$ cat config.mk
export PLATFORM = asap7
export DESIGN_NAME = fm_phase_demod
export DESIGN_NICKNAME = d
export VERILOG_FILES = /design/src/rtl/fm_rx_pkg.sv /design/src/rtl/fm_decim_acc.sv /design/src/rtl/fm_phase_demod.sv
export SDC_FILE = /design/constraint.sdc
export NUM_CORES = 1
export LEC_CHECK = 0
export ABC_AREA = 1
export BUFFER_PORTS_ARGS = -buffer_cell BUFx2_ASAP7_75t_R
export CAP_MARGIN = 20
export CORE_UTILIZATION = 55
export CORNER = TC
export DETAILED_ROUTE_END_ITERATION = 10
export PLACE_DENSITY = 0.78
export SLEW_MARGIN = 20
export SYNTH_ARGS = -nofsm -noshare
export SYNTH_HDL_FRONTEND = slang
export SYNTH_SLANG_ARGS = --single-unit
$ cat constraint.sdc
# times in ps, capacitances in fF
create_clock -name clk -period 824 [get_ports clk]
set_input_delay 123.6 -clock clk [delete_from_list [all_inputs] [get_ports clk]]
set_output_delay 123.6 -clock clk [all_outputs]
set_load 1 [all_outputs]
$ cat src/rtl/fm_rx_pkg.sv
// Shared receive-path definitions: default widths, demodulator state encoding
// and the saturating narrowing helper used by the audio back ends.
package fm_rx_pkg;

    localparam int DEFAULT_PHASE_W = 40;
    localparam int DEFAULT_AUDIO_W = 16;
    localparam int SAT_W           = 64;

    typedef enum logic {
        PRIME = 1'b0,
        RUN   = 1'b1
    } demod_state_t;

    // Clamp a wide signed value into the signed range of an out_w-bit word.
    function automatic logic signed [SAT_W-1:0] saturate(
        input logic signed [SAT_W-1:0] x,
        input int unsigned             out_w
    );
        logic signed [SAT_W-1:0] hi;
        logic signed [SAT_W-1:0] lo;
        hi = (64'sd1 <<< (out_w - 1)) - 64'sd1;
        lo = -hi - 64'sd1;
        if (x > hi)
            return hi;
        else if (x < lo)
            return lo;
        else
            return x;
    endfunction

endpackage

$ cat src/rtl/fm_decim_acc.sv
// Block-averaging decimator: sums DECIM signed frequency errors, scales the
// block sum by an arithmetic shift and emits one saturated audio sample.
module fm_decim_acc
    import fm_rx_pkg::*;
#(
    parameter int PHASE_W = DEFAULT_PHASE_W,
    parameter int AUDIO_W = DEFAULT_AUDIO_W,
    parameter int DECIM   = 8,
    parameter int SHIFT   = 20
) (
    input  logic                       clk,
    input  logic                       rst,
    input  logic                       i_valid,
    input  logic signed [PHASE_W-1:0]  i_err,
    output logic signed [AUDIO_W-1:0]  o_audio,
    output logic                       o_valid
);

    localparam int LOG2  = $clog2(DECIM);
    localparam int ACC_W = PHASE_W + LOG2;

    logic signed [ACC_W-1:0]   r_acc;
    logic        [LOG2-1:0]    r_cnt;
    logic signed [ACC_W-1:0]   w_sum;
    logic signed [ACC_W-1:0]   w_shifted;
    logic signed [SAT_W-1:0]   w_sat;
    logic                      w_last;

    // The final error of a block is folded in combinationally so the output
    // lands one edge after the DECIM-th sample rather than two.
    assign w_sum     = r_acc + $signed({{LOG2{i_err[PHASE_W-1]}}, i_err});
    assign w_shifted = w_sum >>> (SHIFT + LOG2);
    assign w_sat     = saturate($signed({{(SAT_W-ACC_W){w_shifted[ACC_W-1]}}, w_shifted}),
                                AUDIO_W);
    assign w_last    = (r_cnt == LOG2'(DECIM - 1));

    always_ff @(posedge clk) begin
        if (rst) begin
            r_acc   <= '0;
            r_cnt   <= '0;
            o_audio <= '0;
            o_valid <= 1'b0;
        end else begin
            o_valid <= 1'b0;
            if (i_valid) begin
                if (w_last) begin
                    o_audio <= w_sat[AUDIO_W-1:0];
                    o_valid <= 1'b1;
                    r_acc   <= '0;
                    r_cnt   <= '0;
                end else begin
                    r_acc   <= w_sum;
                    r_cnt   <= r_cnt + 1'b1;
                end
            end
        end
    end

endmodule

$ cat src/rtl/fm_phase_demod.sv
// FM phase demodulator: differences successive phase words, removes the
// carrier increment and hands the frequency error to the block decimator.
module fm_phase_demod
    import fm_rx_pkg::*;
#(
    parameter int PHASE_W = DEFAULT_PHASE_W,
    parameter int AUDIO_W = DEFAULT_AUDIO_W,
    parameter int DECIM   = 8,
    parameter int SHIFT   = 20
) (
    input  logic                       clk,
    input  logic                       rst,
    input  logic        [PHASE_W-1:0]  i_phase_in,
    input  logic                       i_phase_valid,
    input  logic        [PHASE_W-1:0]  i_carrier_pincr,
    output logic signed [AUDIO_W-1:0]  o_audio_out,
    output logic                       o_audio_valid
);

    demod_state_t              r_state;
    logic        [PHASE_W-1:0] r_prev_phase;
    logic        [PHASE_W-1:0] w_diff;
    logic signed [PHASE_W-1:0] w_err;
    logic                      w_err_valid;

    // Modulo-2^PHASE_W subtraction makes phase wrap-around transparent.
    assign w_diff      = i_phase_in - r_prev_phase;
    assign w_err       = $signed(w_diff - i_carrier_pincr);
    assign w_err_valid = i_phase_valid && (r_state == RUN);

    // NOTE: non-blocking assignments keep every register updating from the
    // same pre-edge values, so ordering inside the block cannot matter.
    always_ff @(posedge clk) begin
        if (rst) begin
            r_state      <= PRIME;
            r_prev_phase <= '0;
        end else if (i_phase_valid) begin
            r_prev_phase <= i_phase_in;
            case (r_state)
                PRIME:   r_state <= RUN;
                RUN:     r_state <= RUN;
                default: r_state <= PRIME;
            endcase
        end
    end

    fm_decim_acc #(
        .PHASE_W (PHASE_W),
        .AUDIO_W (AUDIO_W),
        .DECIM   (DECIM),
        .SHIFT   (SHIFT)
    ) u_decim_acc (
        .clk     (clk),
        .rst     (rst),
        .i_valid (w_err_valid),
        .i_err   (w_err),
        .o_audio (o_audio_out),
        .o_valid (o_audio_valid)
    );

endmodule

==> reports/metrics.csv, run 1 <==
metric,value,unit
"most common cell after layout, fill and taps aside",INVx1,
DRT M2 WL,1660,um
Syn Area/Cell,0.1085,um^2
"commonest cells after routing, fill and taps aside","INVx1 (291), NAND2x1 (286), NOR2x1 (260)",
htree depth,3,
total wire length,4236,um
CTS buffer count,9,
M3 WL post-DR,2039,um
drt drc,0,
maxcap violations,0,
pwr dens,5366,nW/um^2
Post-CTS Setup Inserts,0,
crit path max fanout,15,
Max clock buf depth,2,
fin. max-slew vios,0,
WS Path Type,in2reg,
"Net Count, Synth",1987,
Synth Cell Area,202.3,um^2
Area Growth Syn to Fin,6.207,%
status,"finished, final reports clean",
Final Hold Vio Count,0,
Gate Count Post-Synth,1864,
slew margin rel.,0.4716,
"FF+latch count, synth",104,
maximum vdd drop,1.774,mV
GRT Util Overall,0.1166,
DRT Pass-1 Iters,4,
Pwr Total,1153,uW
"Seq/Total Area, Yosys",0.1499,
antenna fix cells,0,
Initial DRC Count,197,
global route total overflow,0,
TNS Setup,0,ps
CP Capture Type,flip-flop,
Worst setup SP type,input pin,
core area,361.3,um^2
Die Wd,21.18,um
num rows,70,
Clock Skews,6.310,ps
vias in the first global route,14210,
slack of the worst reg-to-reg path,58,ps
"Reg clk slew, reported paths",34,ps
synth top area cells,"DFFHQNx1 (15%), AOI21x1 (13%), NAND2x1 (12%)",
Yosys cell types,30,
WL/cell,2.019,um
first-pass GRT wire length,6890,um
"area leader, netlist",DFFHQNx1,
routed wl M4,450,um
Clock Sink Count,104,
Skew-Pair Late Insertion Delay,75,ps
number of fillers in the final layout,2005,
HPWL after detailed placement,3668,um
IO Port Bufs,99,
Post-CTS Hold Buffers,0,
Final Setup Violations,0,
GP Congestion,0.6496,
Ys Warns,1,
Pleak,0.1644,uW
via count,15110,
Area after DPL,211.9,um^2
share of cells above drive strength 1,0.2084,
Final Cycle Share,0.9384,
Yosys top cell area share,0.1499,
worst hold path class,reg2reg,
required time of the critical path,881,ps
CP arrival,830,ps
Cells on Worst Hold Path,3,
worst slew pin tran,169.1,ps
R2R depth,25,
RSZ-0062 raised after global routing,false,
Fmax,1293,MHz
Die H,21.18,um
fin nets,2076,
Post-CTS Resized,0,
boundary pin count,100,
Tmin final,773.2,ps
"Design Area, Final",214.8,um^2
die area,448.4,um^2
largest net degree at the start of global routing,79,
CTS root buf,BUFx4,
Initial Util,0.5598,
CTS tree,built,
Final ANT Viol Nets,0,
vias per cell,7.201,
-- metal layers --
layer  global-route usage  up-vias  part of all wire
M1                      -     6046                 -
M2                 0.2900     8168              0.39
M3                 0.2292      806              0.48
M4                0.02556       88              0.11
M5                0.02159        0             0.020
M6                      0        0                 0
M7                      0        -                 0
-- metrics by stage --
step	setup WS [ps]	util	hold WS [ps]	cells
3_5_place_dp	-57.85	0.5864	67.48	2080
5_1_grt	18.16	0.5946	61.74	2098
2_1_floorplan	44.41	-	67.89	1864
4_1_cts	14.95	0.5931	65.60	2096
3_3_place_gp	-36.82	0.5864	67.33	2080
6_report	50.78	0.5946	66.51	2098
-- where the power goes --
part | internal, uW | total, uW | switching, uW | leakage [uW]
sequential | 167 | 183 | 16.0 | 0.0232
clock | 38.2 | 97.5 | 59.3 | 0.00258
combinational | 312 | 872 | 559 | 0.139
-- sequential cells by signal, summed over array words and instances (netlist names) --
register / count
u_decim_acc.r_cnt: 3
r_state: 1
u_decim_acc.o_valid: 1
r_prev_phase: 40
u_decim_acc.o_audio: 16
u_decim_acc.r_acc: 43
-- kinds of logic after synthesis --
group,count (synthesis),share of synthesized area
fa+ha+maj,47,0.04491
compound gates,578,0.3183
simple gates,678,0.3100
buf+inv,334,0.07922
flops,104,0.1499
xor+xnor,123,0.09761
-- synthesized netlist by cell type (all sizes together) --
library cell  number
AO21              99
FA                40
NOR3              14
AND4               1
AOI21            219
DFFHQN           104
AND2              62
XOR2              89
OAI21            188
NAND3             26
AOI22              1
INV              298
NAND2            290
AO22               2
NOR2             264
AOI211             2
OA21              29
OR2                6
AND3              11
XNOR2             34
OA211             37
AOI221             1
BUF               36
OR3                4
MAJ                7
-- layout make-up --
| class | instances | area, um^2 | share of cell area |
|---|---|---|---|
| Clock buffer | 11 | 1.473 | 0.006855 |
| Clock inverter | 5 | 0.9477 | 0.004412 |
| Inverter | 298 | 13.14 | 0.06116 |
| Multi-Input combinational cell | 1426 | 155.9 | 0.7258 |
| Sequential cell | 104 | 30.33 | 0.1412 |
| Tap cell | 140 | 4.082 | 0.01900 |
| Timing Repair Buffer | 114 | 8.938 | 0.04161 |
-- worst max-delay path, cell delays in order --
cell and delay (ps):
BUFx2 15, INVx1 13, FAx1 106, NOR2x1 38, AOI21x1 27, INVx1 23, NOR2x1 21, INVx1 16
OAI21x1 24, OAI21x1 31, AOI21x1 28, XOR2x2 44, NOR2x2 16, NOR2x1 33, NAND2x1 25, NOR2x1 26
NAND2x1 18, INVx1 15, OAI21x1 17, NOR2x1 15, OAI21x1 11, NAND2x1 25, NOR2x1 19, AOI21x1 14
BUFx3 41, AOI21x1 19, OAI21x1 15
-- path summary, 6_finish.rpt --
path | startpoint | end
hold / removal | u_decim_acc.o_audio[7] | u_decim_acc.o_audio[7]
setup / recovery | i_carrier_pincr[5] | u_decim_acc.o_audio[14]
setup reg to reg | r_prev_phase[25] | u_decim_acc.o_audio[14]
hold reg to reg | u_decim_acc.o_audio[7] | u_decim_acc.o_audio[7]
No activity file was read; power rests on OpenSTA's default activity.
==> run 2, diff against run 1 <==
--- a/config.mk
+++ b/config.mk
@@ -10,6 +10,7 @@
 export CAP_MARGIN = 20
 export CORE_UTILIZATION = 55
 export CORNER = TC
+export CTS_CLUSTER_DIAMETER = 15
 export DETAILED_ROUTE_END_ITERATION = 10
 export PLACE_DENSITY = 0.78
 export SLEW_MARGIN = 20
==> constraint.sdc (replaced) <==
# times in ps, capacitances in fF
create_clock -name clk -period 824 [get_ports clk]
set_input_delay 164.8 -clock clk [delete_from_list [all_inputs] [get_ports clk]]
set_output_delay 164.8 -clock clk [all_outputs]
set_load 1 [all_outputs]
==> run 2 against run 1 <==
  * Register-to-register slack better by 26 ps
  * Wire length fell by 0.90%
  * Clock skew grew 0.65 ps
  * Sequential power is essentially flat
  * Utilization increased by 0.78 points
  * Combinational power rose by 2.5%
  * Critical path type unchanged
  * Largest cell class unchanged
==> reports/metrics.csv, run 2 (same netlist as run 1, synthesis figures left out) <==
metric,value,unit
Initial Util,0.5598,
global routing's busiest layer,M2,
"most common cell after layout, fill and taps aside",INVx1,
M4 track demand over resource,0.02496,
num rows,70,
DRT Pass-1 Iters,4,
via count,15250,
HPWL after detailed placement,3657,um
largest net degree at the start of global routing,62,
fin util,0.6024,
number of fillers in the final layout,1997,
TNS Setup,0,ps
worst slew pin tran,172.0,ps
global route total overflow,0,
crit path max fanout,15,
Die H,21.18,um
htree depth,3,
Fmax,1266,MHz
antenna fix cells,0,
Post-CTS Hold Buffers,0,
Final Worst Setup Slack,33.99,ps
Hold Slack,66.26,ps
CP arrival,846,ps
Final Cycle Share,0.9587,
first-pass GRT wire length,6846,um
CTS root buf,BUFx4,
required time of the critical path,880,ps
WS Path Type,in2reg,
CTS buffer count,9,
grt M2 use,0.2840,
Largest Register,u_decim_acc.r_acc,
fin nets,2107,
RSZ-0062 raised after global routing,false,
GR Util M3,0.2296,
"Reg clk slew, reported paths",35,ps
status,"finished, final reports clean",
fin. max-slew vios,0,
Worst setup SP type,input pin,
Final Hold Vio Count,0,
worst hold path class,reg2reg,
GP Congestion,0.6660,
boundary pin count,100,
Area Growth Syn to Fin,7.605,%
Post-CTS Resized,0,
Post-CTS Setup Inserts,0,
Largest regs,"u_decim_acc.r_acc (43), r_prev_phase (40), u_decim_acc.o_audio (16)",
maxcap violations,0,
WL/cell,1.972,um
drt drc,0,
slew margin rel.,0.4624,
Clock Sink Count,104,
CTS tree,built,
die area,448.4,um^2
GRT Util Overall,0.1158,
Max clock buf depth,2,
Pwr Total,1178,uW
Pleak,0.1679,uW
Initial DRC Count,198,
Skew-Pair Late Insertion Delay,76,ps
Final ANT Viol Nets,0,
Tmin final,790.0,ps
vias in the first global route,14340,
Final Setup Violations,0,
"commonest cells after routing, fill and taps aside","INVx1 (291), NAND2x1 (286), NOR2x1 (260)",
number of flip-flops in the largest register,43,
core area,361.3,um^2
Die Wd,21.18,um
Clock Skews,6.956,ps
vias per cell,7.163,
pwr dens,5412,nW/um^2
maximum vdd drop,1.560,mV
setup slack after placement,-33.14,ps
CP Capture Type,flip-flop,
total wire length,4198,um
share of cells above drive strength 1,0.2207,
IO Port Bufs,99,
-- run 2: cell types whose count changed in the layout (fill, tap and decap cells not counted) --
| cell | before | now |
|---|---|---|
| BUFx3 | 13 | 42 |
| BUFx6f | 1 | 4 |
| BUFx24 | 2 | 1 |
| CKINVDCx5p33 | 1 | 2 |
| INVx3 | 1 | 0 |
| INVx5 | 2 | 1 |
| INVx8 | 0 | 1 |
-- run 2: where the power goes --
part | internal [uW] | switching (uW) | leakage, uW
clock network | 39.0 | 61.5 | 0.00272
registers | 167 | 16.4 | 0.0232
logic | 332 | 562 | 0.142
-- run 2: cell type report --
type                    count  area, um^2  share of cell area
inverters                 298       13.14             0.06036
well taps                 140       4.082             0.01876
multi-input cells        1426       155.9              0.7164
clock buffers              11       1.473            0.006766
clock inverters             5       1.239            0.005694
repair buffers            145       11.47             0.05272
flip-flops and latches    104       30.33              0.1393
-- run 2: worst max-delay path, cell delays in order --
cell,delay [ps]
BUFx2,15
INVx1,13
FAx1,99
NOR2x1,50
AOI21x1,28
INVx1,24
AOI21x1,22
OAI21x1,19
AOI21x1,24
OAI21x1,30
BUFx3,31
NAND2x1,12
AOI21x1,17
NOR2x1,28
NAND2x1,30
NOR2x1,23
AND2x2,28
INVx1,11
OAI21x1,18
NAND2x1,23
NAND3x1,14
NAND2x1,24
NAND2x1,15
OAI21x1,16
BUFx6f,30
AOI21x1,16
OAI21x1,13
-- run 2: final timing paths --
path                           startpoint                       to  slack [ps]  cells past startpoint
hold reg to reg   u_decim_acc.o_audio[13]  u_decim_acc.o_audio[13]          66                      3
setup reg to reg          r_prev_phase[3]   u_decim_acc.o_audio[5]          84                     25
setup / recovery       i_carrier_pincr[3]   u_decim_acc.o_audio[5]          34                     27
hold / removal    u_decim_acc.o_audio[13]  u_decim_acc.o_audio[13]          66                      3
-- run 2: routing by layer --
layer / vias up / wire, um
M2: 8204 / 1659
M1: 6109 / -
M5: 0 / 98
M4: 101 / 413
M3: 835 / 2025
M6: 0 / 0
M7: - / 0
-- run 2: through the flow --
stage	cells	instance area, um^2
floorplan	1864	202.3
global placement	2113	214.9
detailed placement	2113	214.9
CTS	2129	217.6
global route	2129	217.6
finish	2129	217.6
